--- config.mk ---
export PLATFORM = asap7
export DESIGN_NAME = s8sp_mem_slave
export DESIGN_NICKNAME = d
export VERILOG_FILES = /design/src/rtl/s8sp_pkg.sv /design/src/rtl/s8sp_mem_array.sv /design/src/rtl/s8sp_mem_slave.sv
export SDC_FILE = /design/constraint.sdc
export NUM_CORES = 2
export LEC_CHECK = 0
export BUFFER_PORTS_ARGS = -buffer_cell BUFx3_ASAP7_75t_R
export CAP_MARGIN = 10
export CELL_PAD_IN_SITES_DETAIL_PLACEMENT = 1
export CELL_PAD_IN_SITES_GLOBAL_PLACEMENT = 2
export CORE_AREA = 1 1 60.5 60.7
export CORNER = WC
export CTS_CLUSTER_SIZE = 25
export DETAILED_ROUTE_END_ITERATION = 10
export DIE_AREA = 0 0 61.5 61.7
export PLACE_DENSITY = 0.78
export SLEW_MARGIN = 20
export SYNTH_ARGS = -nofsm -noshare
export SYNTH_HDL_FRONTEND = slang
export SYNTH_SLANG_ARGS = --single-unit
--- constraint.sdc ---
# times in ps, capacitances in fF
create_clock -name clk -period 560 [get_ports clk]
set_clock_uncertainty 15 [all_clocks]
set_input_delay 28 -clock clk [delete_from_list [all_inputs] [get_ports clk]]
set_output_delay 28 -clock clk [all_outputs]
set_load 1 [all_outputs]
--- src/rtl/s8sp_pkg.sv ---
// rtl/s8sp_pkg.sv - shared types, bus defaults and parity helper for the s8sp memory slave
package s8sp_pkg;

    localparam int DEF_DATA_W = 8;
    localparam int DEF_ADDR_W = 8;

    typedef enum logic [1:0] {
        IDLE,
        WAIT,
        ACCESS,
        HOLD
    } mem_state_t;

    // Even parity bit: makes the total count of ones (data + bit) even.
    function automatic logic even_parity(input logic [63:0] data);
        return ^data;
    endfunction

endpackage

--- src/rtl/s8sp_mem_array.sv ---
// rtl/s8sp_mem_array.sv - single-port RAM, synchronous write, registered read, contents not reset
module s8sp_mem_array #(
    parameter int WIDTH  = 8,
    parameter int ADDR_W = 8,
    parameter int DEPTH  = 256
) (
    input  logic              clk,
    input  logic              we,
    input  logic [ADDR_W-1:0] addr,
    input  logic [WIDTH-1:0]  wdata,
    output logic [WIDTH-1:0]  rdata
);

    logic [WIDTH-1:0] mem [DEPTH];

    always_ff @(posedge clk) begin
        if (we) begin
            mem[addr] <= wdata;
        end
        rdata <= mem[addr];
    end

endmodule

--- src/rtl/s8sp_mem_slave.sv ---
// rtl/s8sp_mem_slave.sv - s8sp bus memory slave with wait states, rdy handshake and range check
// Optional stored-parity check enabled by defining S8SP_MEM_PARITY_EN.
module s8sp_mem_slave
    import s8sp_pkg::*;
#(
    parameter int DATA_W      = DEF_DATA_W,
    parameter int ADDR_W      = DEF_ADDR_W,
    parameter int DEPTH       = 256,
    parameter int WAIT_STATES = 0
) (
    input  logic              clk,
    input  logic              reset,
    input  logic [ADDR_W-1:0] add,
    input  logic [DATA_W-1:0] dat_in,
    output logic [DATA_W-1:0] dat_out,
    output logic              dat_oe,
    input  logic              rd,
    input  logic              wrt,
    output logic              rdy,
    output logic              err
);

`ifdef S8SP_MEM_PARITY_EN
    localparam int MEM_W = DATA_W + 1;
`else
    localparam int MEM_W = DATA_W;
`endif
    localparam logic [ADDR_W:0] DEPTH_L = (ADDR_W + 1)'(DEPTH);
    localparam logic [3:0]      WS_LAST = 4'(WAIT_STATES - 1);

    mem_state_t        state, state_nxt;
    logic [3:0]        wait_cnt;
    logic [ADDR_W-1:0] addr_q;
    logic [DATA_W-1:0] data_q;
    logic              is_rd_q;
    logic              ill_q;
    logic              in_range;
    logic              par_bad;
    logic              mem_we;
    logic [ADDR_W-1:0] mem_addr;
    logic [MEM_W-1:0]  mem_wdata;
    logic [MEM_W-1:0]  mem_rdata;

    assign in_range = {1'b0, addr_q} < DEPTH_L;

`ifdef S8SP_MEM_PARITY_EN
    assign mem_wdata = {even_parity(64'(data_q)), data_q};
    assign par_bad   = even_parity(64'(mem_rdata[DATA_W-1:0])) != mem_rdata[DATA_W];
`else
    assign mem_wdata = data_q;
    assign par_bad   = 1'b0;
`endif

    always_ff @(posedge clk or negedge reset) begin
        if (!reset) begin
            state <= IDLE;
        end else begin
            state <= state_nxt;
        end
    end

    always_comb begin
        state_nxt = state;
        unique case (state)
            IDLE: begin
                if (rd && wrt) begin
                    state_nxt = HOLD;
                end else if (rd || wrt) begin
                    state_nxt = (WAIT_STATES > 0) ? WAIT : ACCESS;
                end
            end
            WAIT: begin
                if (!rd && !wrt) begin
                    state_nxt = IDLE;
                end else if (wait_cnt == WS_LAST) begin
                    state_nxt = ACCESS;
                end
            end
            ACCESS:  state_nxt = HOLD;
            HOLD: begin
                if (!rd && !wrt) begin
                    state_nxt = IDLE;
                end
            end
            default: state_nxt = IDLE;
        endcase
    end

    // In IDLE the RAM reads the live address so data is ready in the ACCESS cycle even with no wait states.
    always_comb begin
        mem_we   = (state == ACCESS) && !is_rd_q && in_range;
        mem_addr = (state == IDLE) ? add : addr_q;
        err      = ill_q || ((state == ACCESS) && (!in_range || (is_rd_q && par_bad)));
    end

    always_ff @(posedge clk or negedge reset) begin
        if (!reset) begin
            wait_cnt <= '0;
            addr_q   <= '0;
            data_q   <= '0;
            is_rd_q  <= 1'b0;
            ill_q    <= 1'b0;
            dat_out  <= '0;
            dat_oe   <= 1'b0;
            rdy      <= 1'b0;
        end else begin
            ill_q    <= (state == IDLE) && rd && wrt;
            wait_cnt <= (state == WAIT) ? wait_cnt + 4'd1 : 4'd0;
            if ((state == IDLE) && (rd ^ wrt)) begin
                addr_q  <= add;
                data_q  <= dat_in;
                is_rd_q <= rd;
            end
            if (state == ACCESS) begin
                rdy    <= 1'b1;
                dat_oe <= is_rd_q;
                if (is_rd_q) begin
                    dat_out <= in_range ? mem_rdata[DATA_W-1:0] : '0;
                end
            end else if ((state == HOLD) && !rd && !wrt) begin
                rdy    <= 1'b0;
                dat_oe <= 1'b0;
            end
        end
    end

    s8sp_mem_array #(
        .WIDTH  (MEM_W),
        .ADDR_W (ADDR_W),
        .DEPTH  (DEPTH)
    ) u_array (
        .clk   (clk),
        .we    (mem_we),
        .addr  (mem_addr),
        .wdata (mem_wdata),
        .rdata (mem_rdata)
    );

endmodule

==> metrics.log <==
INFO  metric r2r-start = state[1]
INFO  metric cts.sinks = 2090
INFO  metric initial_utilization = approximately two fifths
INFO  metric critical_path.reg2reg.endpoint = u_array.rdata[0]
INFO  metric ioPinCount = 31
INFO  metric run_status = complete, but fails checks
INFO  metric netlist_area = 0.00141 mm²
INFO  metric cts-root-to-sink-buffers = 4
INFO  metric worst_hold_path.num_cells = 8
INFO  metric min_from = dat_in[3]
INFO  metric nets = roughly 10000
INFO  metric drt-total-wl = 44.4 mm
INFO  metric async_reset_ff_share = under 10%
INFO  metric synth_cell_type_count = 32
INFO  metric n_antenna_cell = 0
INFO  metric post_synth.cell_area_avg = between 0.1 and 0.15 µm²
INFO  metric slew_of_the_pin_with_the_lowest_slew_margin = 272 ps
INFO  metric yosysWarningCount = 1
INFO  metric setup_ws = -156 ps
INFO  metric fmax = approximately 1400 MHz
INFO  metric required = between 600 and 700 ps
INFO  metric setup_viol = roughly 2100
INFO  metric power_density = between 9000 and 10000 mW/mm²
INFO  metric routedWlPerCell = between 4 and 5 µm
INFO  metric setup.worst_path.class = reg2reg
INFO  metric worstHoldEndpoint = data_q[3]
INFO  metric synth.ff_latch_count = between 2000 and 2500
INFO  metric drive_above_1_share = roughly a third
INFO  metric cp-end-kind = flip-flop
INFO  metric clock_tree_from_tritoncts = built
INFO  metric drt-vias-per-instance = 9.45
INFO  metric reg2reg_depth = 12
INFO  metric yosys.area.top_type_share = between 40% and 50%
INFO  metric synth.yosys.seq_area_share = 43.5%
INFO  metric max_h_tree_level = 3
INFO  metric numCtsBuffers = 124
INFO  metric rows = 220
INFO  metric detailed_place.area = 0.00144 mm²
INFO  metric r2r_slack = -156 ps
INFO  metric synth_top_cell_by_area = DFFHQNx1_ASAP7_75t_R
INFO  metric synth_area_leaders = DFFHQNx1_ASAP7_75t_R (43%), AOI21x1_ASAP7_75t_R (17%), AND2x2_ASAP7_75t_R (7.3%)
INFO  metric finalHoldViolCount = 0
INFO  metric port_buffers = 30
INFO  metric route.layer.m2.wl = between 15 and 20 mm
INFO  metric detail_route.iter0.violations = 2197
INFO  metric hold_ws = between 20 and 30 ps
INFO  metric m4WireLength = just under 5 mm
INFO  metric power.ir.vdd_worst = 5.78 mV
INFO  metric largest_net_degree_at_the_start_of_global_routing = 60
INFO  metric clk_transition_reported_paths = about 24 ps
INFO  metric critical_path.max_fanout = 16
INFO  metric fin_crit = between 700 and 800 ps
INFO  metric coreArea = roughly 0.0035 mm²
INFO  metric fp.dieH = slightly above 60 µm
INFO  metric grt_first_pass_wirelength = 61.6 mm
INFO  metric final_cell_area = about 0.0015 mm²
INFO  metric via_count_of_the_first_global_routing_pass = 91000
INFO  metric yosys_most_used_dff = DFFHQNx1_ASAP7_75t_R
INFO  metric total_leakage_power = around 22000 nW
INFO  metric global_route.usage.total = 13.3%
INFO  metric drt_first_pass_iters = 4
INFO  metric max_slew_margin = about 15%
INFO  metric unrepaired_setup_endpoints_after_global_routing = yes
INFO  metric failing_checks = negative setup slack
INFO  metric dp_hpwl = 31.0 mm
INFO  metric cap_viol_max_count = 0
INFO  metric synthesis.instances = between 10000 and 15000
INFO  metric worst-endpoint-arrival = between 800 and 900 ps
INFO  metric floorplan.die_area = approximately 0.0038 mm²
INFO  metric leading_cell_type_in_the_layout_fill_and_taps_excluded = DFFHQNx1_ASAP7_75t_R
INFO  metric detail-route-antenna-nets = 0
INFO  metric most_frequent_cells_in_the_layout = DFFHQNx1_ASAP7_75t_R (2056), AOI21x1_ASAP7_75t_R (2050), AND2x2_ASAP7_75t_R (1160)
INFO  metric clock_latency = ~180 ps
INFO  metric floorplan.die.width = slightly above 60 µm
INFO  metric residual_overflow_from_global_routing = 0
INFO  metric num_vias = a little over 100k
INFO  metric final-max-slew-violation-count = 0
INFO  metric layout_worst_path_cycle_share = 128%
INFO  metric post-route-drc-count = 0
INFO  metric clock_tree.root_cell = BUFx16f_ASAP7_75t_R
INFO  metric wl_m3 = about 22 mm
INFO  metric path_type_of_the_worst_min_delay_path = in2reg
INFO  metric totalNegativeSetupSlack = -214182 ps
INFO  metric syn_to_final_growth = 9.56%
INFO  metric setup.worst_path.start_class = flip-flop
INFO  metric last_weighted_congestion_value_of_the_routability_driven_placer = slightly above 0.6
==> power by group <==
part	internal [W]	switching (W)
clock network	0.00213	0.00131
logic	0.00279	0.00369
registers	0.00410	0.000291
==> synth_stat cells (8+ instances only) <==
cell / instances
OA21x2_ASAP7_75t_R: 142
BUFx4f_ASAP7_75t_R: 23
AOI21x1_ASAP7_75t_R: 2050
AND3x1_ASAP7_75t_R: 943
BUFx2_ASAP7_75t_R: 910
DFFASRHQNx1_ASAP7_75t_R: 34
AND4x1_ASAP7_75t_R: 33
NOR2x1_ASAP7_75t_R: 23
AO21x1_ASAP7_75t_R: 791
OR3x1_ASAP7_75t_R: 264
OA33x2_ASAP7_75t_R: 64
BUFx3_ASAP7_75t_R: 128
AND5x1_ASAP7_75t_R: 256
OR2x2_ASAP7_75t_R: 402
AND2x2_ASAP7_75t_R: 1168
NAND2x1_ASAP7_75t_R: 133
INVx1_ASAP7_75t_R: 20
DFFHQNx1_ASAP7_75t_R: 2056
OR4x1_ASAP7_75t_R: 32
AO221x1_ASAP7_75t_R: 8
AO33x2_ASAP7_75t_R: 64
OAI22x1_ASAP7_75t_R: 520
==> layout make-up <==
cell class                 count  area, µm²
multi-input combinational   6909        722
clock inverter                34       3.59
sequential                  2090        612
timing repair buffer        1029        117
clock buffer                 193       67.3
inverter                      20      0.875
tie                           34       1.49
tap                          662       19.3
fill                       19864       1990
==> metrics by stage <==
| step | setup WS, ps | total power (W) | cells | util, % |
|---|---|---|---|---|
| finish | -156 | 0.0143 | 10971 | 43.7 |
| floorplan | -27.9 | 0.00904 | 10123 | - |
| global placement | -151 | 0.0106 | 10559 | 40.9 |
| CTS | -140 | 0.0141 | 10911 | 43.3 |
| detailed placement | -154 | 0.0107 | 10559 | 40.9 |
| global route | -156 | 0.0146 | 10971 | 43.7 |
==> registers in the layout (all words and copies together) (netlist names) <==
signal and cells:
addr_q 8, dat_oe 1, dat_out 8, data_q 8, ill_q 1, is_rd_q 1, rdy 1, state 2
u_array.mem 2048, u_array.rdata 8, wait_cnt 4
==> how the worst max path moves through the flow <==
stage | start | end | slack, ps
global route | state[1] | u_array.rdata[0] | -156
floorplan | state[1] | u_array.rdata[0] | -28
finish | state[1] | u_array.rdata[0] | -156
detailed placement | state[1] | u_array.rdata[0] | -154
CTS | state[0] | u_array.rdata[0] | -140
global placement | state[1] | u_array.rdata[7] | -151
==> timing repair <==
item,in CTS,in global routing
endpoints found under the setup margin,2056,2056
gates resized for setup,63,199
gates cloned,1,23
pin swaps,7,40
endpoints found under the hold margin,64,0
hold buffers,114,0
setup buffers,10,37
==> kinds of logic (layout without fill, tap and decap cells) <==
family	count (synthesis)	after routing	synth area share, %
buf+inv	1091	1276	5.88
xor+xnor	2	2	0.0228
simple gates	3260	3261	20.9
other cells	1	34	0.00310
flops	2090	2090	43.5
compound gates	3646	3646	29.8
==> critical path: stages, from the launching register on <==
cell and delay, ps:
DFFASRHQNx1_ASAP7_75t_R 123, NAND2x2_ASAP7_75t_R 46, BUFx6f_ASAP7_75t_R 40, BUFx2_ASAP7_75t_R 34, BUFx2_ASAP7_75t_R 35, AND3x1_ASAP7_75t_R 38
AO21x2_ASAP7_75t_R 53, NAND2x1_ASAP7_75t_R 29, BUFx6f_ASAP7_75t_R 41, OA33x2_ASAP7_75t_R 84, AND4x2_ASAP7_75t_R 49, OAI22x1_ASAP7_75t_R 41
AO221x1_ASAP7_75t_R 50
==> per-layer routing <==
layer	part of all wire, %	global-route usage [%]	vias to the layer above
M1	-	-	36156
M2	38	31.9	60839
M3	50	28.2	6265
M4	11	3.32	447
M5	1.4	1.27	4
M6	0.011	0	0
M7	0	0	-
No activity file was read; power rests on OpenSTA's default activity.
